===== src/rtl/mem_access_ctrl.sv =====
// MEM-stage load/store initiator: turns byte-addressed requests into word-indexed memory
// accesses, extends sub-word loads and performs SB/SH as read-modify-write.
module mem_access_ctrl #(
  parameter int DEPTH = 42,
  parameter int AW    = 32
) (
  input  logic          clk,
  input  logic          reset,
  input  logic          req,
  input  logic          req_store,
  input  logic [1:0]    req_size,
  input  logic          req_uns,
  input  logic [AW-1:0] req_addr,
  input  logic [31:0]   req_wdata,
  output logic          ready,
  output logic          done,
  output logic          err,
  output logic [31:0]   rdata,
  output logic          mem_we,
  output logic          mem_read,
  output logic [31:0]   mem_addr,
  output logic [31:0]   mem_wd,
  input  logic [31:0]   mem_rd
);

  typedef enum logic [2:0] {
    S_IDLE  = 3'd0,
    S_READ  = 3'd1,
    S_LRESP = 3'd2,
    S_MERGE = 3'd3,
    S_WRITE = 3'd4,
    S_ERR   = 3'd5
  } state_t;

  localparam logic [AW-3:0] LP_DEPTH = (AW-2)'(DEPTH);

  state_t        r_state;
  state_t        w_next;
  logic [AW-1:0] r_addr;
  logic [1:0]    r_size;
  logic          r_store;
  logic          r_uns;
  logic [31:0]   r_wdata;
  logic          w_accept;
  logic          w_bad;

  // Selects the addressed byte/half of a memory word and sign- or zero-extends it.
  function automatic logic [31:0] f_load_ext(input logic [31:0] word, input logic [1:0] size,
                                             input logic [1:0] off, input logic uns);
    logic [31:0] v_sh;
    logic [15:0] v_h;
    v_sh = word >> {off, 3'b000};
    v_h  = off[1] ? word[31:16] : word[15:0];
    case (size)
      2'b00:   f_load_ext = uns ? {24'h000000, v_sh[7:0]} : {{24{v_sh[7]}}, v_sh[7:0]};
      2'b01:   f_load_ext = uns ? {16'h0000, v_h} : {{16{v_h[15]}}, v_h};
      default: f_load_ext = word;
    endcase
  endfunction

  // Replaces the addressed byte/half of the old word with the low bits of the store data.
  function automatic logic [31:0] f_merge(input logic [31:0] word, input logic [31:0] wd,
                                          input logic [1:0] size, input logic [1:0] off);
    logic [31:0] v_m;
    logic [31:0] v_d;
    case (size)
      2'b00: begin
        v_m = 32'h000000FF << {off, 3'b000};
        v_d = {24'h000000, wd[7:0]} << {off, 3'b000};
      end
      2'b01: begin
        v_m = 32'h0000FFFF << {off[1], 4'b0000};
        v_d = {16'h0000, wd[15:0]} << {off[1], 4'b0000};
      end
      default: begin
        v_m = 32'hFFFFFFFF;
        v_d = wd;
      end
    endcase
    f_merge = (word & ~v_m) | (v_d & v_m);
  endfunction

  assign w_accept = (r_state == S_IDLE) && req;
  assign w_bad    = (req_size == 2'b11) ||
                    ((req_size == 2'b01) && req_addr[0]) ||
                    ((req_size == 2'b10) && (req_addr[1:0] != 2'b00)) ||
                    (req_addr[AW-1:2] >= LP_DEPTH);

  // State register.
  always_ff @(posedge clk or posedge reset) begin
    if (reset) r_state <= S_IDLE;
    else       r_state <= w_next;
  end

  // Request latch, captured only on accept.
  always_ff @(posedge clk or posedge reset) begin
    if (reset) begin
      r_addr  <= '0;
      r_size  <= 2'b00;
      r_store <= 1'b0;
      r_uns   <= 1'b0;
      r_wdata <= 32'h00000000;
    end else if (w_accept) begin
      r_addr  <= req_addr;
      r_size  <= req_size;
      r_store <= req_store;
      r_uns   <= req_uns;
      r_wdata <= req_wdata;
    end else begin
      r_addr  <= r_addr;
      r_size  <= r_size;
      r_store <= r_store;
      r_uns   <= r_uns;
      r_wdata <= r_wdata;
    end
  end

  // Next-state logic.
  always_comb begin
    w_next = S_IDLE;
    case (r_state)
      S_IDLE: begin
        if (!req)                                  w_next = S_IDLE;
        else if (w_bad)                            w_next = S_ERR;
        else if (req_store && req_size == 2'b10)   w_next = S_WRITE;
        else                                       w_next = S_READ;
      end
      S_READ:  w_next = r_store ? S_MERGE : S_LRESP;
      default: w_next = S_IDLE;
    endcase
  end

  // Outputs decoded from registered state and latched request only.
  always_comb begin
    ready    = 1'b0;
    done     = 1'b0;
    err      = 1'b0;
    rdata    = 32'h00000000;
    mem_we   = 1'b0;
    mem_read = 1'b0;
    mem_addr = 32'h00000000;
    mem_wd   = 32'h00000000;
    case (r_state)
      S_IDLE:  ready = 1'b1;
      S_READ: begin
        mem_read = 1'b1;
        mem_addr = 32'(r_addr[AW-1:2]);
      end
      S_LRESP: begin
        done  = 1'b1;
        rdata = f_load_ext(mem_rd, r_size, r_addr[1:0], r_uns);
      end
      S_MERGE: begin
        mem_we   = 1'b1;
        mem_addr = 32'(r_addr[AW-1:2]);
        mem_wd   = f_merge(mem_rd, r_wdata, r_size, r_addr[1:0]);
        done     = 1'b1;
      end
      S_WRITE: begin
        mem_we   = 1'b1;
        mem_addr = 32'(r_addr[AW-1:2]);
        mem_wd   = r_wdata;
        done     = 1'b1;
      end
      S_ERR: begin
        done = 1'b1;
        err  = 1'b1;
      end
      default: ready = 1'b0;
    endcase
  end

endmodule


===== config.mk =====
export PLATFORM = asap7
export DESIGN_NAME = mem_access_ctrl
export DESIGN_NICKNAME = d
export VERILOG_FILES = /design/src/rtl/mem_access_ctrl.sv
export SDC_FILE = /design/constraint.sdc
export NUM_CORES = 1
export LEC_CHECK = 0
export BUFFER_PORTS_ARGS = -buffer_cell BUFx4_ASAP7_75t_R
export CAP_MARGIN = 20
export CORE_MARGIN = 0.75
export CORE_UTILIZATION = 57
export CORNER = TC
export CTS_BUF_LIST = BUFx8_ASAP7_75t_R
export DETAILED_ROUTE_END_ITERATION = 12
export HOLD_SLACK_MARGIN = 15.0
export PLACE_DENSITY_LB_ADDON = 0.1
export SYNTH_ARGS = -nofsm -noshare
export SYNTH_HDL_FRONTEND = slang
export SYNTH_SLANG_ARGS = --single-unit

===== constraint.sdc =====
# times in ps, capacitances in fF
create_clock -name clk -period 596 [get_ports clk]
set_input_delay 29.8 -clock clk [delete_from_list [all_inputs] [get_ports clk]]
set_output_delay 29.8 -clock clk [all_outputs]
set_load 5 [all_outputs]

Word level (Yosys, flattened, before mapping)
Cells that the tools add are included.
{ "totals": {"in_bits": 103, "wordCells": 59, "register_bits": 71} }
{ "op_classes": {"n_eq_ne": 9, "magnitude_cmp": 1, "n_bitwise": 4, "n_reduce_logical": 13, "n_shift": 5, "muxes": 21} }
{ "op_table": {"columns": ["operator", "count"], "rows": [
  ["$pmux 32 s2", 4],
  ["$mux 32", 5],
  ["$and 32x32->32", 2],
  ["$not 32->32", 1],
  ["$or 32x32->32", 1],
  ["$shl 16x5->32", 1],
  ["$shl 16x5->32 const A", 1],
  ["$shl 8x5->32", 1],
  ["$shl 8x5->32 const A", 1],
  ["$shr 32x5->8", 1],
  ["$ge 30x6->1 const B", 1],
  ["$mux 30", 1],
  ["$mux 16", 1],
  ["$mux 3", 3],
  ["$eq 3x2->1 const B", 2],
  ["$eq 3x3->1 const B", 2],
  ["$mux 1", 6],
  ["$pmux 3 s2", 1],
  ["$eq 2x1->1 const B", 2],
  ["$eq 2x2->1 const B", 2],
  ["$logic_and 1x1->1", 4],
  ["$reduce_or 4->1", 1],
  ["$eq 3x1->1 const B", 1],
  ["$logic_not 3->1", 1],
  ["other kinds (5)", 7]
]} }

Logic depth before layout (Yosys ltp)
Gate-level depths: netlist of run 1.
{ "depth": {"word_depth": 8, "mapped_depth": 7} }

Least setup slack after synthesis of run 1
No wires, ideal clock.
{ "synth_path": {"kind": "register -> output", "start": "register r_size[1]", "end": "output mem_wd[24]", "setup_slack_ps": 325.4, "t_arrival_ps": 240.8, "required_time_ps": 566.2, "path_stages_with_launch": 6, "n_path_buf": 1, "cell_sequence": "DFFASRHQNx1 > INVx1 > BUFx3 > OR3x1 > OA222x2 > OAI22x1"} }
{ "synth_between": {"elab_chain_cells": 7} }
{ "synth_lines": {"columns": ["item", "line", "text"], "rows": [
  ["start, declared", "40", "logic [1:0] r_size;"],
  ["start signal, assigned", "105", "r_size <= req_size;"],
  ["start signal, assigned", "111", "r_size <= r_size;"],
  ["$eq 2x1->1 or $logic_not 2->1 (tied branches)", "66", "case (size)"],
  ["$pmux 32 s2", "66", null],
  ["$mux 32", "143", "case (r_state)"],
  ["$not 32->32", "80", "f_merge = (word & ~v_m) | (v_d & v_m);"],
  ["$and 32x32->32", "80", null],
  ["$or 32x32->32 (*)", "80", null],
  ["$pmux 32 s2 (*)", "143", null],
  ["end, declared", "22", "output logic [31:0] mem_wd,"]
]} }
Mark *: on every way between the ends. The rest lies on a longest branch, timed or not. The select of a mux whose other input is x is not followed.

Final worst setup path of run 1
{ "layout_path": {"start": "register r_addr[1]", "end": "output mem_wd[18]"} }
{ "layout_between": {"elab_chain_cells": 7} }
{ "layout_lines": {"columns": ["item", "line", "text"], "rows": [
  ["start, declared", "39", "logic [AW-1:0] r_addr;"],
  ["start signal, assigned", "104", "r_addr <= req_addr;"],
  ["start signal, assigned", "110", "r_addr <= r_addr;"],
  ["$shl 16x5->32 or $shl 8x5->32 (tied branches)", "72, 68", null],
  ["$pmux 32 s2", "66", null],
  ["$mux 32", "143", null],
  ["$not 32->32", "80", null],
  ["$and 32x32->32", "80", null],
  ["$or 32x32->32 (*)", "80", null],
  ["$pmux 32 s2 (*)", "143", null]
]} }
Marked as above.

==> summary.txt, run 1 <==
most common cell in the netlist - OA21x2
Core Region - 130 um2
starting density of the core - 0.579
worst r2r src - r_state[2]
leakage power - 89.0 nW
Vias - 6940
Worst setup EP type - output port
Reg2Reg Setup Slack - 224 ps
CTS root buf - BUFx8
Post-Synthesis Cells - 571
Vias/cell - 7.42
clock buffer depth - 2
synth unique cells - 33
DRT iter0 DRCs - 172
CTS Sinks - 71
hold_sp - req_store
# DRC - 0
Ant. Diodes - 0
Routability Congestion - 0.614
hold slack - 21.2 ps
drt total wl - 2050 um
#FFs+latches synth - 71
Final TNS setup - 0 ps
die area - 169 um2
class of the worst hold path - in2reg
gr usage total - 0.147
setup violators final - 0
grt ovf - 0
reg-to-reg critical path endpoint - r_addr[22]
Post-synth top cells - 119 x OA21x2, 71 x DFFASRHQNx1, 47 x NAND2x1
fin nets - 950
yosys warns - 1
Worst Skew - 4.29 ps
crit path DAT - 480 ps
TritonCTS buffer count - 9
status - completed
Max-Slew Margin vs Limit - 0.179
Critical path origin - r_addr[1]
cell area power density - 12600 mW/mm2
Die X - 13.0 um
asr flop ratio synth - 1.00
CTS clk-pin slew, worst paths - 16 ps
worst skew pair latency - 55 ps
f_max - 1960 MHz
Routed Antenna Nets - 0
global-route wire length before repair - 3150 um
Slew @ Worst Pin - 263 ps
Peak VDD IR - 0.00400 V
largest area contributor in the netlist - DFFASRHQNx1
DR WL/cell - 2.19 um
share of cells above drive strength 1 - 0.561
top cells by area, synth - DFFASRHQNx1 36%, OA21x2 16%, NAND2x1 5.4%
Worst setup endpoint - mem_wd[18]
register area share after synthesis - 0.356
htree depth - 3
vias in the first global route - 6492
Syn Area/Cell - 0.132 um2
Final Power - 1.28 mW
Die Span Y - 13.0 um
final critical-path share of the clock period - 0.855
R2R depth - 4
Synth Flop Type - DFFASRHQNx1
Worst Setup Path Type - reg2out
fin. max-slew vios - 0
Synth top area share - 0.356
row count - 42
area grow syn2layout - 34.9%
Final Hold Fails - 0
# resized after CTS - 0
post-DP HPWL - 1510 um
filler instances - 684
# IOs - 204
Synth Cell Area - 75.6 um2
largest net degree at the start of global routing - 72
number of max-cap violations - 0
Worst EP required - 566 ps
Tmin final - 510 ps
critical path peak fanout - 24
input/output buffers - 201
Critical Path Source Type - register
Post-Route Utilization - 0.781
CTS tree - built
unrepaired setup endpoints after global routing - no
DRT Pass-1 Iters - 6
routing by layer:
metal / wire length [um] / global-route usage
M5: 117 / 0.0462
M3: 1020 / 0.307
M6: 0 / 0
M4: 277 / 0.0524
M7: 0 / 0
M2: 629 / 0.315
report_power, final:
group	switching (mW)	internal (mW)	leakage [nW]
logic	0.444	0.396	72.7
registers	0.0777	0.251	13.3
clock network	0.0508	0.0645	2.88
total	0.572	0.711	89.0
cell usage in the layout (no fill, tap or decap), types with 2 or more instances in the layout:
cell type / instances
OR4x1: 12
OA21x2: 119
TIELOx1: 2
OAI22x1: 8
AND3x1: 12
OR3x1: 9
AO22x1: 18
TIEHIx1: 71
AND2x2: 27
OA22x2: 2
INVx1: 40
AO22x2: 8
OA211x2: 10
AO211x2: 2
INVx2: 2
OR2x2: 40
BUFx3: 2
AND4x1: 2
AO32x1: 22
BUFx4: 201
DFFASRHQNx1: 71
BUFx8: 11
NAND2x1: 47
OA222x2: 8
INVx3: 3
BUFx2: 39
NOR2x1: 32
AO21x1: 25
worst min-delay path by stage:
stage,endpoint,slack (ps),depth (start not counted)
2_1_floorplan,r_addr[10],40,1
3_3_place_gp,r_wdata[31],65,2
3_5_place_dp,r_wdata[29],65,2
4_1_cts,r_wdata[23],20,3
5_1_grt,r_wdata[21],18,3
6_report,r_store,21,3
worst max-delay path, cell delays in order (launching register included):
cell,delay (ps)
DFFASRHQNx1,127
INVx1,106
OA211x2,86
AO32x1,36
AO22x1,29
BUFx4,32
what timing repair did:
item,4_1_cts,5_1_grt
hold buffers,39,0
endpoints found under the hold margin,39,0
setup buffers,0,0
registers in the layout (all words and copies together), names as in the netlist:
name	flops
r_size	2
r_store	1
r_state	3
r_uns	1
r_addr	32
r_wdata	32
per-stage QoR:
step           setup slack, ps  std cells  cell area [um2]
2_1_floorplan              325        642             78.7
3_5_place_dp               163        881             96.9
3_3_place_gp               168        881             96.9
5_1_grt                   79.7        935              102
4_1_cts                    104        935              102
6_report                  86.4        935              102
cell type report:
| class | count | area (um2) | area share |
|---|---|---|---|
| Clock buffer | 11 | 1.92 | 0.0189 |
| Clock inverter | 4 | 0.262 | 0.00258 |
| Inverter | 41 | 1.82 | 0.0179 |
| Multi-Input combinational cell | 408 | 41.6 | 0.409 |
| Sequential cell | 71 | 26.9 | 0.264 |
| Tap cell | 84 | 2.45 | 0.0240 |
| Tie cell | 73 | 3.19 | 0.0313 |
| Timing Repair Buffer | 243 | 23.7 | 0.232 |
cell families (layout without fill, tap and decap cells):
family	count (synthesis)	count (layout)	share of synthesized area
AOI/OAI and AO/OA	224	224	0.333
xor gates and xnor gates	1	1	0.00212
buffers and inverters	90	299	0.0915
DFF	71	71	0.356
other	2	73	0.00116
and+or+nand+nor	183	183	0.216
Power figures use the tool's default switching activity.
==> run 2, diff against run 1 <==
--- a/config.mk
+++ b/config.mk
@@ -5,10 +5,11 @@
 export SDC_FILE = /design/constraint.sdc
 export NUM_CORES = 1
 export LEC_CHECK = 0
+export ABC_AREA = 1
 export BUFFER_PORTS_ARGS = -buffer_cell BUFx4_ASAP7_75t_R
 export CAP_MARGIN = 20
 export CORE_MARGIN = 0.75
-export CORE_UTILIZATION = 57
+export CORE_UTILIZATION = 58
 export CORNER = TC
 export CTS_BUF_LIST = BUFx8_ASAP7_75t_R
 export DETAILED_ROUTE_END_ITERATION = 12
==> summary.txt, run 2 <==
f_max - 2070 MHz (was 1960 MHz)
compound-gate portion of the synthesized area - 0.325 (was 0.333)
register area share after synthesis - 0.338 (was 0.356)
global-route wire length before repair - 3350 um (was 3150 um)
Hold Path Sink - r_wdata[13] (was r_store)
Post-Synthesis Cells - 653 (was 571)
Core Region - 135 um2 (was 130 um2)
Final Hold Fails - 0 (unchanged)
Worst setup EP type - output port (unchanged)
Vias/cell - 7.08 (was 7.42)
Reg area - 26.9 um2 (unchanged)
Reg2Reg Setup Slack - 177 ps (was 224 ps)
starting density of the core - 0.588 (was 0.579)
worst skew pair latency - 54 ps (was 55 ps)
worst r2r src - r_state[1] (was r_state[2])
fin. max-slew vios - 0 (unchanged)
asr flop ratio synth - 1.00 (unchanged)
htree depth - 3 (unchanged)
fin nets - 1030 (was 950)
hold_sp - req_wdata[13] (was req_store)
CTS root buf - BUFx8 (unchanged)
Die Span Y - 13.2 um (was 13.0 um)
Tmin final - 483 ps (was 510 ps)
row count - 43 (was 42)
gr usage total - 0.148 (was 0.147)
DRT Pass-1 Iters - 4 (was 6)
critical path peak fanout - 24 (unchanged)
Post-Route Utilization - 0.792 (was 0.781)
area grow syn2layout - 34.5% (was 34.9%)
Worst EP required - 566 ps (about the same)
clock buffer depth - 2 (unchanged)
Placed Instance Area - 102 um2 (was 96.9 um2)
CTS Sinks - 71 (unchanged)
Routability Congestion - 0.613 (was 0.614)
synth unique cells - 32 (was 33)
post-DP HPWL - 1590 um (was 1510 um)
DR WL/cell - 2.09 um (was 2.19 um)
class of the worst hold path - in2reg (unchanged)
vias in the first global route - 6834 (was 6492)
post-synthesis simple-gate area fraction - 0.239 (was 0.216)
TritonCTS buffer count - 9 (unchanged)
grt ovf - 0 (unchanged)
reg-to-reg critical path endpoint - r_addr[14] (was r_addr[22])
setup violators final - 0 (unchanged)
most frequent cells in the layout - 201 x BUFx4, 87 x AO21x1, 77 x INVx1, 72 x NOR2x1 (was 201 x BUFx4, 119 x OA21x2, 71 x DFFASRHQNx1, 71 x TIEHIx1, 47 x NAND2x1)
leakage power - 88.7 nW (was 89.0 nW)
largest net degree at the start of global routing - 72 (unchanged)
filler instances - 723 (was 684)
CTS clk-pin slew, worst paths - 16 ps (about the same)
largest area contributor in the netlist - DFFASRHQNx1 (unchanged)
yosys warns - 1 (unchanged)
hold slack - 16.9 ps (was 21.2 ps)
xor and xnor area share after synthesis - 0 (was 0.00212)
Critical Path Source Type - register (unchanged)
Peak VDD IR - 0.00355 V (was 0.00400 V)
Final TNS setup - 0 ps (unchanged)
most common cell in the netlist - AO21x1 (was OA21x2)
Worst Skew - 2.70 ps (was 4.29 ps)
Max-Slew Margin vs Limit - 0.193 (was 0.179)
final critical-path share of the clock period - 0.810 (was 0.855)
post-synthesis adder-cell area fraction - 0 (unchanged)
status - completed (unchanged)
cell area power density - 11300 mW/mm2 (was 12600 mW/mm2)
DRT iter0 DRCs - 131 (was 172)
R2R depth - 5 (was 4)
crit path DAT - 453 ps (was 480 ps)
input/output buffers - 201 (unchanged)
# DRC - 0 (unchanged)
# IOs - 204 (unchanged)
leading cell type in the layout, fill and taps excluded - BUFx4 (unchanged)
Synth top area share - 0.338 (was 0.356)
#FFs+latches synth - 71 (unchanged)
area of the multi-input gates - 44.9 um2 (was 41.6 um2)
CTS tree - built (unchanged)
Synth Flop Type - DFFASRHQNx1 (unchanged)
die area - 175 um2 (was 169 um2)
share of cells above drive strength 1 - 0.357 (was 0.561)
Post-synth top cells - 87 x AO21x1, 78 x INVx1, 72 x NOR2x1 (was 119 x OA21x2, 71 x DFFASRHQNx1, 47 x NAND2x1)
number of max-cap violations - 0 (unchanged)
Die X - 13.2 um (was 13.0 um)
Syn Area/Cell - 0.122 um2 (was 0.132 um2)
Worst Setup Path Type - reg2out (unchanged)
Ant. Diodes - 0 (unchanged)
largest family of logic cells by synthesized area - compound AO/OA/AOI/OAI gates (unchanged)
Slew @ Worst Pin - 258 ps (was 263 ps)
Synth Cell Area - 79.7 um2 (was 75.6 um2)
hold depth - 3 (unchanged)
unrepaired setup endpoints after global routing - no (unchanged)
Routed Antenna Nets - 0 (unchanged)
Final Cell Area - 107 um2 (was 102 um2)
Top Registers - r_addr x32, r_wdata x32, r_state x3 (unchanged)
Vias - 7203 (was 6940)
top cells by area, synth - DFFASRHQNx1 34%, AO21x1 9.5%, NOR2x1 7.9% (was DFFASRHQNx1 36%, OA21x2 16%, NAND2x1 5.4%)
drt total wl - 2120 um (was 2050 um)
## run 2: power by group
part | internal, mW | switching, mW
clock network | 0.0657 | 0.0554
registers | 0.238 | 0.0643
logic | 0.318 | 0.469
total | 0.622 | 0.588
## run 2: kinds of logic after synthesis
| kind of cell | Yosys count |
|---|---|
| DFF | 71 |
| buffers and inverters | 133 |
| AOI/OAI and AO/OA | 234 |
| and+or+nand+nor | 213 |
| other | 2 |
## run 2: worst max-delay path, cell delays in order, from the launching register on
cell         delay [ps]
DFFASRHQNx1         112
NAND2x2              44
NOR2x2               54
AO22x2               43
OAI21x1              78
AOI21x1              23
BUFx4                38
## run 2: stage by stage
step	setup WS (ps)	std cells	total power, mW
6_report	113	1018	1.21
5_1_grt	99.7	1018	1.25
4_1_cts	120	1012	1.20
3_5_place_dp	180	968	1.08
3_3_place_gp	189	968	1.07
2_1_floorplan	305	724	0.923
## run 2: final cells by class
class	instances	share of cell area
Tie cell	73	0.0298
Multi-Input combinational cell	447	0.419
Inverter	84	0.0358
Clock buffer	11	0.0180
Timing Repair Buffer	241	0.219
Tap cell	86	0.0234
Clock inverter	5	0.00354
Sequential cell	71	0.251
## run 2: worst max path at each step
| stage | end | from | depth (start not counted) | slack [ps] |
|---|---|---|---|---|
| global route | rdata[21] | r_size[1] | 6 | 100 |
| detailed placement | rdata[17] | r_size[1] | 6 | 180 |
| global placement | rdata[22] | r_size[1] | 6 | 189 |
| floorplan | mem_addr[0] | r_state[1] | 7 | 305 |
| CTS | rdata[17] | r_size[1] | 6 | 120 |
| finish | rdata[17] | r_size[1] | 6 | 113 |
## run 2: what timing repair did
item                      CTS  global route
hold buffers               28             6
setup buffers               0             0
gates resized for setup     0             0
hold endpoints to repair   28             6
## run 2: routing by layer
layer	vias to the layer above	track usage	wire, um
M4	153	0.0452	267
M7	-	0	0
M6	0	0	0
M1	2645	-	-
M3	619	0.296	1050
M5	0	0.0591	116
M2	3786	0.330	693
==> run 3, diff against run 2 <==
--- a/config.mk
+++ b/config.mk
@@ -9,7 +9,7 @@
 export BUFFER_PORTS_ARGS = -buffer_cell BUFx4_ASAP7_75t_R
 export CAP_MARGIN = 20
 export CORE_MARGIN = 0.75
-export CORE_UTILIZATION = 58
+export CORE_UTILIZATION = 54
 export CORNER = TC
 export CTS_BUF_LIST = BUFx8_ASAP7_75t_R
 export DETAILED_ROUTE_END_ITERATION = 12
==> constraint.sdc (replaced) <==
# times in ps, capacitances in fF
create_clock -name clk -period 490 [get_ports clk]
set_input_delay 24.5 -clock clk [delete_from_list [all_inputs] [get_ports clk]]
set_output_delay 24.5 -clock clk [all_outputs]
set_load 5 [all_outputs]
==> summary.txt, run 3 (same netlist as run 2, synthesis figures left out) <==
status - completed (unchanged)
vias in the first global route - 7061 (was 6834)
CTS root buf - BUFx8 (unchanged)
die area - 186 um2 (was 175 um2)
fin. max-slew vios - 0 (unchanged)
row count - 44 (was 43)
f_max - 2340 MHz
global-route wire length before repair - 3460 um (was 3350 um)
Max-Slew Margin vs Limit - 0.294 (was 0.193)
Worst Skew - 2.91 ps (was 2.70 ps)
number of max-cap violations - 0 (unchanged)
cell area power density - 13200 mW/mm2 (was 11300 mW/mm2)
share of cells above drive strength 1 - 0.394 (was 0.357)
Routability Congestion - 0.593 (was 0.613)
# DRC - 0 (unchanged)
DR WL/cell - 2.12 um (was 2.09 um)
DRT iter0 DRCs - 125 (was 131)
area grow syn2layout - 39.7% (was 34.5%)
clock buffer depth - 2 (unchanged)
starting density of the core - 0.555 (was 0.588)
htree depth - 3 (unchanged)
Peak VDD IR - 0.00442 V (was 0.00355 V)
fin nets - 1089 (was 1030)
critical path peak fanout - 30 (was 24)
Final Hold Fails - 0 (unchanged)
unrepaired setup endpoints after global routing - no (unchanged)
final critical-path share of the clock period - 0.874
R2R depth - 4 (was 5)
Vias - 7497 (was 7203)
class of the worst hold path - in2reg (unchanged)
TritonCTS buffer count - 9 (unchanged)
gr usage total - 0.151 (was 0.148)
Vias/cell - 6.95 (was 7.08)
Routed Antenna Nets - 0 (unchanged)
input/output buffers - 201 (unchanged)
Core Region - 144 um2 (was 135 um2)
leakage power - 92.5 nW (was 88.7 nW)
setup violators final - 0 (unchanged)
Post-CTS Repair Setup Buffers - 0 (unchanged)
Placed Instance Area - 103 um2 (was 102 um2)
drt total wl - 2290 um (was 2120 um)
post-DP HPWL - 1680 um (was 1590 um)
Slew @ Worst Pin - 226 ps (was 258 ps)
grt ovf - 0 (unchanged)
Final TNS setup - 0 ps (unchanged)
Worst setup EP type - output port (unchanged)
hold depth - 3 (unchanged)
worst skew pair latency - 54 ps (about the same)
filler instances - 756 (was 723)
Die X - 13.6 um (was 13.2 um)
Final Power - 1.47 mW (was 1.21 mW)
Critical Path Source Type - register (unchanged)
CTS tree - built (unchanged)
Top Registers - r_addr x32, r_wdata x32, r_state x3 (unchanged)
CTS Sinks - 71 (unchanged)
Ant. Diodes - 0 (unchanged)
most frequent cells in the layout - 201 x BUFx4, 91 x BUFx2, 87 x AO21x1, 79 x INVx1, 72 x NOR2x1 (was 201 x BUFx4, 87 x AO21x1, 77 x INVx1, 72 x NOR2x1)
Final Cell Area - 111 um2 (was 107 um2)
CTS clk-pin slew, worst paths - 16 ps (about the same)
Worst EP required - 466 ps (was 566 ps)
largest net degree at the start of global routing - 55 (was 72)
# IOs - 204 (unchanged)
Worst Setup Path Type - reg2out (unchanged)
Die Span Y - 13.6 um (was 13.2 um)
leading cell type in the layout, fill and taps excluded - BUFx4 (unchanged)
Tmin final - 428 ps
crit path DAT - 404 ps (was 453 ps)
DRT Pass-1 Iters - 4 (unchanged)
## run 3: changes by cell type in the layout (fill, tap and decap cells not counted), sizes merged
cell / before / now
BUF: 252 / 309
INV: 89 / 91
## run 3: path summary, 6_finish.rpt
check | slack, ps | from | endpoint
min in group asynchronous | 20 | reset | r_addr[19]
setup / recovery | 62 | r_state[1] | mem_addr[13]
hold reg to reg | 70 | r_addr[14] | r_addr[14]
setup reg to reg | 142 | r_state[1] | r_addr[2]
max in group asynchronous | 358 | reset | r_wdata[28]
hold / removal | 18 | req_store | r_store
## run 3: what timing repair did
action                    CTS  global route
hold endpoints to repair   67             8
gates resized for setup     0             0
hold buffers               83             8
## run 3: metal layers
| metal | share of wire | up-vias | track usage | wire length (um) |
|---|---|---|---|---|
| M2 | 0.31 | 3894 | 0.322 | 713 |
| M3 | 0.49 | 688 | 0.307 | 1120 |
| M4 | 0.14 | 152 | 0.0426 | 314 |
| M1 | - | 2763 | - | - |
| M5 | 0.063 | 0 | 0.0671 | 143 |
| M6 | 0 | 0 | 0 | 0 |
| M7 | 0 | - | 0 | 0 |
## run 3: final cells by class
class,count,area [um2],area share
Tie cell,73,3.19,0.0287
Tap cell,88,2.57,0.0230
Clock inverter,7,0.496,0.00445
Timing Repair Buffer,300,27.8,0.250
Multi-Input combinational cell,447,44.9,0.403
Clock buffer,9,1.57,0.0141
Sequential cell,71,26.9,0.242
Inverter,84,3.83,0.0344
## run 3: metrics by stage
stage | util | cells | hold WS [ps] | worst slack, ps
floorplan | - | 724 | 32.4 | 205
global placement | 0.714 | 972 | 56.7 | 135
detailed placement | 0.714 | 972 | 56.9 | 129
CTS | 0.771 | 1071 | 15.1 | 68.2
global route | 0.775 | 1079 | 15.2 | 48.8
finish | 0.775 | 1079 | 17.9 | 61.8
## run 3: power breakdown
part / switching [mW] / total [mW] / internal [mW]
Clock: 0.0668 / 0.134 / 0.0675
Combinational: 0.576 / 0.971 / 0.394
Sequential: 0.0786 / 0.368 / 0.289
## run 3: worst max-delay path, cell delays in order, from the launching register on
cell and delay [ps]:
DFFASRHQNx1 80, INVx2 20, NAND2x2 16, NOR2x1 33, OR3x1 106, AND2x2 52, BUFx4 32
